==> src/rtl/noc_rr_out_port_if.sv <==
`default_nettype none
// ---------------------------------------------------------------------------
// noc_rr_out_port_if : request channels, serial node link and queue status
// Revision 1.0
// ---------------------------------------------------------------------------
interface noc_rr_out_port_if #(
  parameter int N_IN  = 4,
  parameter int DEPTH = 4,
  parameter int PKT_W = 32
);
  logic [N_IN-1:0]            req_valid;
  logic [N_IN*PKT_W-1:0]      req_pkt;
  logic [N_IN-1:0]            req_ready;
  logic                       free_out;
  logic                       put_out;
  logic [7:0]                 payload_out;
  logic [$clog2(DEPTH+1)-1:0] occupancy;
  logic                       full;

  modport master (
    output req_valid, req_pkt, free_out,
    input  req_ready, put_out, payload_out, occupancy, full
  );

  modport slave (
    input  req_valid, req_pkt, free_out,
    output req_ready, put_out, payload_out, occupancy, full
  );
endinterface
`default_nettype wire

==> src/rtl/noc_rr_out_port.sv <==
`default_nettype none
// ---------------------------------------------------------------------------
// noc_rr_out_port : round-robin arbiter, packet FIFO and MSB-first byte serialiser
// Revision 1.0
// ---------------------------------------------------------------------------
module noc_rr_out_port #(
  parameter int N_IN  = 4,
  parameter int DEPTH = 4,
  parameter int PKT_W = 32
) (
  input  wire logic          clk,
  input  wire logic          rst_b,
  noc_rr_out_port_if.slave   port_if
);
  localparam int NBYTES = PKT_W / 8;
  localparam int PW     = $clog2(N_IN);
  localparam int AW     = $clog2(DEPTH);
  localparam int OW     = $clog2(DEPTH + 1);
  localparam int CW     = $clog2(NBYTES);
  localparam logic [CW-1:0] LAST_BYTE = CW'(NBYTES - 1);
  localparam logic [OW-1:0] OCC_FULL  = OW'(DEPTH);

  typedef enum logic [0:0] {IDLE = 1'b0, SEND = 1'b1} state_t;

  state_t             state_q, state_d;
  logic [CW-1:0]      cnt_q, cnt_d;
  logic [PKT_W-1:0]   shift_q, shift_d;
  logic [PW-1:0]      ptr_q, ptr_d;
  logic [AW-1:0]      wr_ptr_q, wr_ptr_d;
  logic [AW-1:0]      rd_ptr_q, rd_ptr_d;
  logic [OW-1:0]      occ_q, occ_d;
  logic [PKT_W-1:0]   mem_q [DEPTH];

  logic               full, empty;
  logic               grant_found;
  logic [PW-1:0]      grant_idx;
  logic [PW-1:0]      cand;
  logic [N_IN-1:0]    grant_vec;
  logic [PKT_W-1:0]   sel_pkt;
  logic               push, pop;

  assign full  = (occ_q == OCC_FULL);
  assign empty = (occ_q == '0);

  // Search starts one past the last winner so every waiting channel is served in turn.
  always_comb begin
    grant_found = 1'b0;
    grant_idx   = '0;
    cand        = '0;
    grant_vec   = '0;
    for (int k = 1; k <= N_IN; k++) begin
      cand = PW'((int'(ptr_q) + k) % N_IN);
      if (!grant_found && port_if.req_valid[cand]) begin
        grant_found = 1'b1;
        grant_idx   = cand;
      end
    end
    if (full || rst_b) begin
      grant_found = 1'b0;
    end
    if (grant_found) begin
      grant_vec[grant_idx] = 1'b1;
    end
  end

  always_comb begin
    sel_pkt = '0;
    for (int i = 0; i < N_IN; i++) begin
      if (PW'(i) == grant_idx) begin
        sel_pkt = port_if.req_pkt[i*PKT_W +: PKT_W];
      end
    end
  end

  assign push  = grant_found;
  assign ptr_d = push ? grant_idx : ptr_q;

  always_comb begin
    state_d = state_q;
    cnt_d   = cnt_q;
    shift_d = shift_q;
    pop     = 1'b0;
    case (state_q)
      IDLE: begin
        if (!empty && port_if.free_out) begin
          pop     = 1'b1;
          shift_d = mem_q[rd_ptr_q];
          cnt_d   = '0;
          state_d = SEND;
        end
      end
      SEND: begin
        shift_d = {shift_q[PKT_W-9:0], 8'h00};
        cnt_d   = cnt_q + CW'(1);
        if (cnt_q == LAST_BYTE) begin
          state_d = IDLE;
        end
      end
      default: state_d = IDLE;
    endcase
  end

  always_comb begin
    wr_ptr_d = push ? wr_ptr_q + AW'(1) : wr_ptr_q;
    rd_ptr_d = pop  ? rd_ptr_q + AW'(1) : rd_ptr_q;
    occ_d    = occ_q;
    case ({push, pop})
      2'b10:   occ_d = occ_q + OW'(1);
      2'b01:   occ_d = occ_q - OW'(1);
      default: occ_d = occ_q;
    endcase
  end

  always_ff @(posedge clk or posedge rst_b) begin
    if (rst_b) begin
      state_q  <= IDLE;
      cnt_q    <= '0;
      shift_q  <= '0;
      ptr_q    <= PW'(N_IN - 1);
      wr_ptr_q <= '0;
      rd_ptr_q <= '0;
      occ_q    <= '0;
    end else begin
      state_q  <= state_d;
      cnt_q    <= cnt_d;
      shift_q  <= shift_d;
      ptr_q    <= ptr_d;
      wr_ptr_q <= wr_ptr_d;
      rd_ptr_q <= rd_ptr_d;
      occ_q    <= occ_d;
    end
  end

  // Storage needs no reset: occupancy and pointers define which entries are live.
  always_ff @(posedge clk) begin
    if (push) begin
      mem_q[wr_ptr_q] <= sel_pkt;
    end
  end

  assign port_if.req_ready   = grant_vec;
  assign port_if.put_out     = (state_q == SEND);
  assign port_if.payload_out = (state_q == SEND) ? shift_q[PKT_W-1 -: 8] : 8'h00;
  assign port_if.occupancy   = occ_q;
  assign port_if.full        = full;
endmodule
`default_nettype wire

==> src/flat_wrapper.sv <==
// flat-port wrapper written by rule: the top's interface ports become plain ports
module noc_rr_out_port_flat 
#(
  parameter int N_IN  = 4,
  parameter int DEPTH = 4,
  parameter int PKT_W = 32
)
  (clk, rst_b, port_if_req_valid, port_if_req_pkt, port_if_free_out, port_if_req_ready, port_if_put_out, port_if_payload_out, port_if_occupancy, port_if_full);
  noc_rr_out_port_if #(.N_IN(N_IN), .DEPTH(DEPTH), .PKT_W(PKT_W)) port_if_i ();
  input  wire logic clk;
  input  wire logic rst_b;
  input wire logic [$bits(port_if_i.req_valid)-1:0] port_if_req_valid;
  input wire logic [$bits(port_if_i.req_pkt)-1:0] port_if_req_pkt;
  input wire logic [$bits(port_if_i.free_out)-1:0] port_if_free_out;
  output wire logic [$bits(port_if_i.req_ready)-1:0] port_if_req_ready;
  output wire logic [$bits(port_if_i.put_out)-1:0] port_if_put_out;
  output wire logic [$bits(port_if_i.payload_out)-1:0] port_if_payload_out;
  output wire logic [$bits(port_if_i.occupancy)-1:0] port_if_occupancy;
  output wire logic [$bits(port_if_i.full)-1:0] port_if_full;
  assign port_if_i.req_valid = port_if_req_valid;
  assign port_if_i.req_pkt = port_if_req_pkt;
  assign port_if_i.free_out = port_if_free_out;
  assign port_if_req_ready = port_if_i.req_ready;
  assign port_if_put_out = port_if_i.put_out;
  assign port_if_payload_out = port_if_i.payload_out;
  assign port_if_occupancy = port_if_i.occupancy;
  assign port_if_full = port_if_i.full;
  noc_rr_out_port #(.N_IN(N_IN), .DEPTH(DEPTH), .PKT_W(PKT_W)) u_core (.clk(clk), .rst_b(rst_b), .port_if(port_if_i));
endmodule
==> config.mk <==
export PLATFORM = asap7
export DESIGN_NAME = noc_rr_out_port_flat
export DESIGN_NICKNAME = d
export VERILOG_FILES = /design/src/rtl/noc_rr_out_port_if.sv /design/src/rtl/noc_rr_out_port.sv /design/src/flat_wrapper.sv
export SDC_FILE = /design/constraint.sdc
export NUM_CORES = 1
export LEC_CHECK = 0
export BUFFER_PORTS_ARGS = -buffer_cell BUFx2_ASAP7_75t_R
export CAP_MARGIN = 0
export CORE_MARGIN = 1
export CORE_UTILIZATION = 23
export CORNER = BC
export CTS_CLUSTER_DIAMETER = 10
export DETAILED_ROUTE_END_ITERATION = 12
export SYNTH_ARGS = -nofsm -noshare
export SYNTH_HDL_FRONTEND = slang
export SYNTH_SLANG_ARGS = --single-unit
==> constraint.sdc <==
# times in ps, capacitances in fF
create_clock -name clk -period 580 [get_ports clk]
set_clock_uncertainty 15 [all_clocks]
set_input_delay 58 -clock clk [delete_from_list [all_inputs] [get_ports clk]]
set_output_delay 58 -clock clk [all_outputs]
set_load 0.5 [all_outputs]
## After elaboration in Yosys (flattened, before gate mapping)

Memory sizes are Yosys's and may differ from the RTL's.
Cells that the tools add are included.

- Register bits after elaboration: 44
- Memories kept: 1
- Word-level logic and storage cells: 81
- Input bits: 135
- Output and inout bits: 17
- RAM bits: 128

Memory list:

| name | words | width | read ports | clocked after Yosys merged registers in | wr ports | RTL line | RTL |
|---|---|---|---|---|---|---|---|
| u_core.mem_q | 4 | 32 | 1 | 0 | 1 | noc_rr_out_port.sv:32 | `logic [PKT_W-1:0] mem_q [DEPTH];` |

- Bitwise logic cells: 1
- Muxes and demuxes: 36
- Order comparisons: 6
- Reduce and logical (&&, ||, !) cells: 13
- Equality and inequality tests: 8
- Add/subtract/negate cells: 9

Operator list:

| cell | count |
|---|---|
| 32-bit two-way mux | 5 |
| 32-bit case mux with 2 select lines | 1 |
| 2-bit by 3-bit less-than comparator with 1-bit output, second input constant | 5 |
| 1-bit two-way mux | 15 |
| 2-bit by 1-bit adder with 2-bit output, second input constant | 5 |
| 2-bit two-way mux | 5 |
| 1-bit binary-select mux with 2-bit select | 4 |
| 8-bit two-way mux | 1 |
| 3-bit case mux with 2 select lines | 1 |
| 1-bit logical AND | 5 |
| 2-bit adder, second input constant | 2 |
| 2-bit equality test, first input constant | 2 |
| 2-bit equality test, second input constant | 2 |
| 1-bit zero test | 4 |
| 4-bit two-way mux | 1 |
| 2-bit case mux with 2 select lines | 1 |
| 3-bit by 1-bit adder with 3-bit output, second input constant | 1 |
| 3-bit equality test, second input constant | 1 |
| 3-bit zero test | 1 |
| 3-bit by 1-bit subtractor with 3-bit output, second input constant | 1 |
| 1-bit demux with 2-bit select | 1 |
| 1-bit by 2-bit equality test with 1-bit output, first input constant | 1 |
| 2-bit by 1-bit equality test with 1-bit output, second input constant | 1 |
| 2-bit by 1-bit greater-or-equal comparator with 1-bit output, second input constant | 1 |
| 6 further kinds | 6 |

## Logic depth before layout (Yosys ltp)

Gate-level depths: netlist of the first run.

- Depth after elaboration: 18
- Mapped depth: 8
- Gate-level depth less buffers: 6

## Least setup slack after synthesis of the first run

No wires, ideal clock.

- Path type: input -> register
- Start: in rst_b
- End: mem u_core.mem_q[0][10]
- Slack: 235.6 ps
- Setup time: 15.1 ps
- Arrival time: 314.3 ps
- Cell stages on the path: 8
- Path buffers: 4
- Required time: 549.9 ps
- Path through: INVx1 OA211x2 BUFx3 BUFx4f AND3x1 BUFx2 BUFx4f AOI21x1

- Word-level cells in the longest chain between the ends: 4

Ends and longest elaborated chain:

| item | RTL line | RTL |
|---|---|---|
| from (decl) | flat_wrapper.sv:11 | `input wire logic rst_b;` |
| 1-bit logical OR | noc_rr_out_port.sv:58 | `if (full \|\| rst_b) begin` |
| 1-bit two-way mux | noc_rr_out_port.sv:58 |  |
| 1-bit two-way mux | noc_rr_out_port.sv:136 | `if (push) begin` |
| 1-bit two-way mux (not written as such) | noc_rr_out_port.sv:137 | `mem_q[wr_ptr_q] <= sel_pkt;` |
| to (decl) | noc_rr_out_port.sv:32 |  |

Every way passes these cells.

## Worst setup path after layout of the first run

- Start: reg u_core.ptr_q[1]
- End: out port_if_req_ready[1]

- Word-level cells in the longest chain between the ends: 18
- Elaborated cells between the ends (all ways): 33
- Classes of those cells: add/sub (4); order compare (2); mux (20); reduce/logical (7)

Ends and longest elaborated chain:

| item | RTL line | RTL |
|---|---|---|
| from (decl) | noc_rr_out_port.sv:28 | `logic [PW-1:0] ptr_q, ptr_d;` |
| from (signal assigned) | noc_rr_out_port.sv:119 | `ptr_q <= PW'(N_IN - 1);` |
| from (signal assigned) | noc_rr_out_port.sv:127 | `ptr_q <= ptr_d;` |
| 2-bit by 1-bit adder with 2-bit output | noc_rr_out_port.sv:52 | `cand = PW'((int'(ptr_q) + k) % N_IN);` |
| 1-bit binary-select mux with 2-bit select | noc_rr_out_port.sv:53 | `if (!grant_found && port_if.req_valid[cand]) begin` |
| 1-bit two-way mux (not written as such) | noc_rr_out_port.sv:53 |  |
| 1-bit two-way mux | noc_rr_out_port.sv:53 |  |
| 1-bit zero test | noc_rr_out_port.sv:53 |  |
| 1-bit logical AND | noc_rr_out_port.sv:53 |  |
| 1-bit two-way mux | noc_rr_out_port.sv:53 |  |
| 1-bit zero test | noc_rr_out_port.sv:53 |  |
| (+2 left out) | n/a |  |
| 1-bit zero test | noc_rr_out_port.sv:53 |  |
| 1-bit logical AND | noc_rr_out_port.sv:53 |  |
| 2-bit two-way mux | noc_rr_out_port.sv:53 |  |
| 2-bit by 3-bit less-than comparator with 1-bit output (not written as such) or 2-bit by 1-bit greater-or-equal comparator with 1-bit output (tied branches) | noc_rr_out_port.sv:62 | `grant_vec[grant_idx] = 1'b1;` |
| 1-bit logical AND (not written as such) | noc_rr_out_port.sv:62 |  |
| 1-bit two-way mux (not written as such) | noc_rr_out_port.sv:62 |  |
| 1-bit demux with 2-bit select | noc_rr_out_port.sv:62 |  |
| 4-bit two-way mux * | noc_rr_out_port.sv:61 | `if (grant_found) begin` |
| to (decl) | flat_wrapper.sv:15 | `output wire logic [$bits(port_if_i.req_ready)-1:0] port_if_req_ready;` |

Every way passes the cells marked *; elsewhere a longest branch is shown, timed or not. The select of a mux whose other input is x is not followed.

==> results of run 1 <==
[through the flow]
| step | cell area, sq um | util (%) | total power [uW] | hold WS [ps] |
|---|---|---|---|---|
| floorplan | 147 | - | 2300 | 28.4 |
| global placement | 156 | 25.0 | 2440 | 29.6 |
| detailed placement | 156 | 25.0 | 2450 | 29.9 |
| CTS | 164 | 26.4 | 3000 | 9.35 |
| global route | 164 | 26.4 | 3090 | 10.7 |
| finish | 164 | 26.4 | 2990 | 8.30 |
[worst register-to-register path, stage by stage (launching register included)]
cell and delay [ps]:
DFFASRHQNx1 60, INVx1 23, AND3x2 82, OAI21x1 23
BUFx3 31, AO21x2 71, OA211x2 24, AO21x2 19
[final cells by class]
cell class / count / area (sq um) / area share [%]
clock buffer: 24 / 6.88 / 4.19
clock inverter: 8 / 1.60 / 0.976
inverter: 109 / 4.77 / 2.90
multi-input combinational: 702 / 77.3 / 47.0
sequential: 172 / 54.0 / 32.9
tap: 184 / 5.37 / 3.27
tie: 44 / 1.92 / 1.17
timing repair buffer: 166 / 12.4 / 7.57
[sequential cells by signal, summed over array words and instances (netlist names)]
register	count
u_core.cnt_q	2
u_core.mem_q	128
u_core.port_if.occupancy	3
u_core.port_if.put_out	1
u_core.ptr_q	2
u_core.rd_ptr_q	2
u_core.shift_q	32
u_core.wr_ptr_q	2
[how the worst max path moves through the flow]
stage                                 from                             to  depth (start not counted)
4_1_cts        u_core.ptr_q[1]$_DFFE_PP1P_           port_if_req_ready[1]                          6
2_1_floorplan                        rst_b  u_core.mem_q[0][10]$_DFFE_PP_                          8
3_3_place_gp                         rst_b  u_core.mem_q[2][17]$_DFFE_PP_                          7
3_5_place_dp                         rst_b  u_core.mem_q[2][22]$_DFFE_PP_                          7
5_1_grt        u_core.ptr_q[1]$_DFFE_PP1P_           port_if_req_ready[1]                          6
6_report       u_core.ptr_q[1]$_DFFE_PP1P_           port_if_req_ready[1]                          6
[placed cells by master, fill, tap and decap left out, types with 2 or more instances in the layout]
master          n
OA211x2       201
BUFx2         153
DFFHQNx1      128
INVx1         109
AND2x2         94
AOI21x1        88
NAND2x1        69
AO21x1         59
AO21x2         44
DFFASRHQNx1    44
TIEHIx1        44
OAI21x1        36
OR3x1          33
AO211x2        32
BUFx16f        16
BUFx3          14
AND3x1         11
NOR2x1         10
XNOR2x2         8
OA21x2          4
INVx3           4
OR2x2           3
AND4x1          2
OR3x2           2
BUFx12          2
CKINVDCx5p33    2
BUFx24          2
BUFx6f          2
[cell families after synthesis]
| family | Yosys count |
|---|---|
| xor+xnor | 8 |
| compound gates | 468 |
| other cells | 1 |
| buf+inv | 211 |
| flops | 172 |
| simple gates | 226 |
[report_power, final]
part           switching, uW  internal, uW
Sequential               148           819
Combinational            740           730
Clock                    204           350
[layer usage]
metal  track usage [%]  vias up  part of all wire [%]
M1                   -     4025                     -
M2                14.0     5897                    41
M3                11.5      586                    48
M4                1.15      101                   7.2
M5                1.56        0                   3.3
M6                   0        0                     0
M7                   0        -                     0
==> flow_metrics.py, run 1 <==
metrics = {
    "pwr": {
        "peakVddDrop_mv": 4.38,
        "power_density_nw_per_um2": 18200,
        "power.leakage_uw": 0.0932,
    },
    "clock_network": {
        "cts_buffers": 17,
        "cts_sinks": 172,
        "h-tree-depth": 4,
        "cts_tree": "built",
        "clkSlewWorstSetupHoldPaths_ps": 12,
        "ctsHoldBuffers": 0,
        "cts_setup_buffers": 0,
        "cts-root-buf": "BUFx8",
        "clk_latency_ps": 62,
        "clockBufferDepth": 2,
        "ctsResizeCount": 0,
    },
    "setup_path": {
        "cpLargestDelayFamily": "simple AND/OR/NAND/NOR gates",
        "cp.required_ps": 507,
        "critPathKind": "register to primary output",
        "cp_max_fo": 66,
        "cp.arrival_ps": 329,
        "slowest_delay_ps": 82,
        "r2r_cells": 7,
        "r2r-end": "u_core.mem_q[2][17]$_DFFE_PP_",
        "worst-path-buf-inv": 3,
        "crit_chain": "INVx1, AND3x2, OAI21x1, BUFx3, AND3x1, BUFx2",
        "timing.rr.start": "u_core.ptr_q[1]$_DFFE_PP1P_",
        "cp-end-kind": "primary output",
        "start_kind": "register",
        "cp_slowest_cell": "AND3x2",
        "r2r_setup_slack_ps": 229,
    },
    "timing": {
        "fmax_mhz": 2490,
        "timing.slew.headroom_pct": 20.8,
        "max_slew.worst_pin.slew_ps": 253,
        "setup_viol": 0,
        "min_period_over_period_pct": 69.3,
        "period_needed_ps": 402,
        "rsz0062_at_grt": "false",
        "hold_viol_final": 0,
        "fin_ws_ps": 178,
        "slew_violations": 0,
        "fin_tns_setup_ps": 0,
    },
    "status": {
        "outcome": "completed",
    },
    "final_layout": {
        "diodes": 0,
        "area_growth_pct": 13.4,
        "fin_cells": 1409,
        "drive_above_1_share_pct": 48.1,
        "nets": 1347,
        "n_fill_cell": 2648,
    },
    "placement": {
        "placed_cells": 1377,
        "place_ws_ps": 199,
        "io_buffers": 151,
        "gp_congestion": 0.550,
        "dpl.hpwl_mm": 2.51,
    },
    "floorplan": {
        "fp-row-count": 92,
        "die-area_sq_um": 734,
        "die-height_um": 27.1,
        "start_util_pct": 23.3,
        "core-area_sq_um": 622,
        "io_pins": 152,
        "die_w_um": 27.1,
    },
    "route": {
        "wl_per_cell_um": 2.53,
        "vias": 10600,
        "ant_nets": 0,
        "wl_m2_mm": 1.47,
        "routed-wl-m3_mm": 1.71,
        "drt-pass1-iter-count": 4,
        "drcViolationCount": 0,
        "drtIter0Drc": 221,
        "drt_wl_total_mm": 3.56,
        "via_per_inst": 7.53,
        "dr_wl_m4_um": 257,
    },
    "logic_synthesis": {
        "synth_cell_types": 32,
        "synth_fa_ha_area_share_pct": 0,
        "yosysSeqAreaShare_pct": 37.3,
        "synthCells": 1086,
        "yosys_warnings": 1,
        "synth.most_common_cell": "OA211x2",
        "synth_compound_area_share_pct": 38.7,
        "synth-seq-cells": 172,
        "synthArstFlopShare_pct": 25.6,
        "ys_top_cells_by_area": "DFFHQNx1 26%, OA211x2 16%, DFFASRHQNx1 12%",
        "netlist_area_sq_um": 145,
        "yosys-top-cells-count": "201 x OA211x2, 128 x DFFHQNx1, 109 x INVx1, 94 x AND2x2, 88 x AOI21x1",
        "ys.flop_type": "DFFHQNx1",
        "synth_xor_area_share_pct": 0.886,
        "synth.top_cell.area_share_pct": 25.8,
        "syn_area_per_cell_sq_um": 0.133,
        "synth_comb_area_leader": "compound AO/OA/AOI/OAI gates",
        "synth-simple-area-share_pct": 13.7,
        "yosysTopAreaCell": "DFFHQNx1",
    },
    "global_route": {
        "grt_max_degree": 75,
        "grt_pass1_vias": 9514,
        "overflow": 0,
        "grt_usage_pct": 5.80,
        "grt_pass1_wl_mm": 5.36,
    },
    "hold_path": {
        "hold_path.class": "input port to async pin",
    },
    "run": {
        "maxCapViolCount": 0,
    },
}
Note: power is estimated with default switching activity, not from simulation.
==> inputs of run 2 (changes only) <==
--- a/config.mk
+++ b/config.mk
@@ -5,6 +5,7 @@
 export SDC_FILE = /design/constraint.sdc
 export NUM_CORES = 1
 export LEC_CHECK = 0
+export ABC_AREA = 1
 export BUFFER_PORTS_ARGS = -buffer_cell BUFx2_ASAP7_75t_R
 export CAP_MARGIN = 0
 export CORE_MARGIN = 1
==> constraint.sdc (replaced) <==
# times in ps, capacitances in fF
create_clock -name clk -period 370 [get_ports clk]
set_clock_uncertainty 15 [all_clocks]
set_input_delay 37 -clock clk [delete_from_list [all_inputs] [get_ports clk]]
set_output_delay 37 -clock clk [all_outputs]
set_load 0.5 [all_outputs]
==> flow_metrics.py, run 2 <==
metrics = {
    "route": {
        "ant_nets": 0,
        "drtIter0Drc": 244,
        "dr_wl_m4_um": 365,
        "vias": 12200,
        "drcViolationCount": 0,
        "drt_wl_total_mm": 4.26,
        "routed-wl-m3_mm": 2.06,
        "wl_per_cell_um": 2.40,
        "drt-pass1-iter-count": 4,
        "via_per_inst": 6.87,
        "wl_m2_mm": 1.76,
    },
    "global_route": {
        "grt_max_degree": 67,
        "overflow": 0,
        "grt_pass1_vias": 11400,
        "grt_pass1_wl_mm": 6.43,
        "grt_usage_pct": 6.22,
    },
    "timing": {
        "period_needed_ps": 358,
        "fin_ws_ps": 12.1,
        "hold_viol_final": 0,
        "max_slew.worst_pin.slew_ps": 187,
        "timing.hold.ws_ps": 1.68,
        "fmax_mhz": 2790,
        "slew_violations": 0,
        "timing.slew.headroom_pct": 41.4,
        "setup_viol": 0,
        "min_period_over_period_pct": 96.7,
    },
    "run": {
        "maxCapViolCount": 0,
    },
    "floorplan": {
        "die-height_um": 28.8,
        "die_w_um": 28.8,
        "fp-row-count": 99,
        "io_pins": 152,
        "core-area_sq_um": 716,
        "start_util_pct": 23.1,
        "die-area_sq_um": 831,
    },
    "logic_synthesis": {
        "yosys_warnings": 1,
        "syn_area_per_cell_sq_um": 0.137,
        "synth.top_cell.area_share_pct": 22.5,
        "yosysSeqAreaShare_pct": 32.6,
        "netlist_area_sq_um": 166,
        "synth_cell_types": 31,
        "synth-seq-cells": 172,
        "ys.flop_type": "DFFHQNx1",
        "yosys-top-cells-count": "232 x NAND2x1, 188 x AO21x1, 155 x OAI21x1, 128 x DFFHQNx1, 111 x NAND3x1",
        "synthArstFlopShare_pct": 25.6,
        "synth.most_common_cell": "NAND2x1",
        "synthCells": 1211,
        "yosysTopAreaCell": "DFFHQNx1",
        "ys_top_cells_by_area": "DFFHQNx1 23%, NAND2x1 12%, OAI21x1 11%",
    },
    "final_layout": {
        "area_growth_pct": 21.2,
        "final_common_cell": "BUFx2",
        "multi_input_area_sq_um": 99.6,
        "nets": 1648,
        "fin_cells": 1774,
        "regArea_sq_um": 54.0,
        "largest_reg_flops": 128,
        "regMostFlops": "u_core.mem_q",
        "n_fill_cell": 3115,
        "mostFrequentLayoutCells": "286 x BUFx2, 231 x NAND2x1, 188 x AO21x1, 155 x OAI21x1, 128 x DFFHQNx1",
        "diodes": 0,
        "drive_above_1_share_pct": 30.5,
        "fin_area_sq_um": 201,
    },
    "setup_path": {
        "crit_chain": "BUFx6f, INVx5, NAND2x1, NAND2x1, NAND2x2, BUFx3, NAND3x1, NAND3x2, BUFx6f, AND3x1, BUFx2",
        "slowest_delay_ps": 45,
        "critPathLaunch": "u_core.ptr_q[0]$_DFFE_PP1P_",
        "start_kind": "register",
        "cp-end-kind": "primary output",
        "cp_max_fo": 23,
        "cp_slowest_cell": "DFFASRHQNx1",
        "worst-path-buf-inv": 5,
        "critPathKind": "register to primary output",
        "cpLargestDelayFamily": "simple AND/OR/NAND/NOR gates",
        "cp.arrival_ps": 306,
        "cp.required_ps": 318,
        "timing.rr.start": "u_core.ptr_q[0]$_DFFE_PP1P_",
    },
    "clock_network": {
        "clockBufferDepth": 2,
        "h-tree-depth": 4,
        "cts-root-buf": "BUFx8",
        "cts_sinks": 172,
        "clkSlewWorstSetupHoldPaths_ps": 11,
        "cts_buffers": 17,
        "clk_latency_ps": 63,
        "cts_tree": "built",
    },
    "placement": {
        "placed_cells": 1596,
        "dpl.hpwl_mm": 2.90,
        "placed_area_sq_um": 181,
        "place_ws_ps": 26.4,
        "io_buffers": 151,
        "gp_congestion": 0.567,
    },
    "hold_path": {
        "min-delay-start": "port_if_req_pkt[111]",
        "hold_path.class": "input port to register",
    },
    "status": {
        "outcome": "completed",
    },
}
==> run 2: routing by layer <==
metal | global-route usage [%] | share of wire [%] | vias up
M1 | - | - | 4678
M2 | 15.0 | 41 | 6792
M3 | 12.1 | 48 | 637
M4 | 1.89 | 8.6 | 74
M5 | 1.25 | 1.9 | 0
M6 | 0 | 0 | 0
M7 | 0 | 0 | -
==> run 2: cells by family (layout without fill, tap and decap cells) <==
kind of cell | after synthesis | count (layout) | share of synthesized area, %
other | 1 | 44 | 0.0264
AND/OR/NAND/NOR | 438 | 438 | 31.8
AO/OA/AOI/OAI | 434 | 434 | 27.5
buffers and inverters | 158 | 430 | 7.34
flip-flops | 172 | 172 | 32.6
XOR/XNOR | 8 | 8 | 0.784
==> run 2: what timing repair did <==
| action | CTS | global route |
|---|---|---|
| cloned | 1 | 2 |
| setup endpoints to repair | 4 | 6 |
| endpoints found under the hold margin | 122 | 10 |
| pin swaps | 3 | 2 |
| hold buffers | 126 | 8 |
| gates resized for setup | 3 | 4 |
| setup buffers | 5 | 5 |
==> run 2: worst paths after layout <==
check	depth (start not counted)	to	slack, ps
worst max-delay path	11	port_if_req_ready[3]	12
worst min-delay path	5	u_core.mem_q[1][15]$_DFFE_PP_	2
worst max register to register	17	u_core.mem_q[1][5]$_DFFE_PP_	25
worst min register to register	1	u_core.cnt_q[1]$_DFFE_PP0P_	28
max in group asynchronous	4	u_core.shift_q[6]$_DFFE_PP0P_	247
min in group asynchronous	3	u_core.port_if.occupancy[1]$_DFFE_PP0P_	7
==> run 2: area by class of cell <==
cell class	count	share of cell area [%]
inverters	54	1.22
clock inverters	12	1.02
multi-input cells	880	49.7
clock buffers	20	2.94
tie cells	44	0.959
repair buffers	344	13.7
flip-flops and latches	172	26.9
well taps	248	3.61
==> run 2: through the flow <==
stage,setup TNS (ps),util (%)
after floorplan,0,-
after global placement,0,25.3
after detailed placement,0,25.3
after CTS,0,27.8
after global routing,-0.534,28.0
final,0,28.0
==> run 2: worst register-to-register path, delay by kind of cell, from the launching register on <==
family	cells	stage delay [ps]
and+or+nand+nor	9	131
DFF	1	45
AOI/OAI and AO/OA	1	9
buffers and inverters	7	136
Power of run 2 is not shown: default switching activity piles up to over one toggle a cycle in this logic, so the estimate is an artifact.
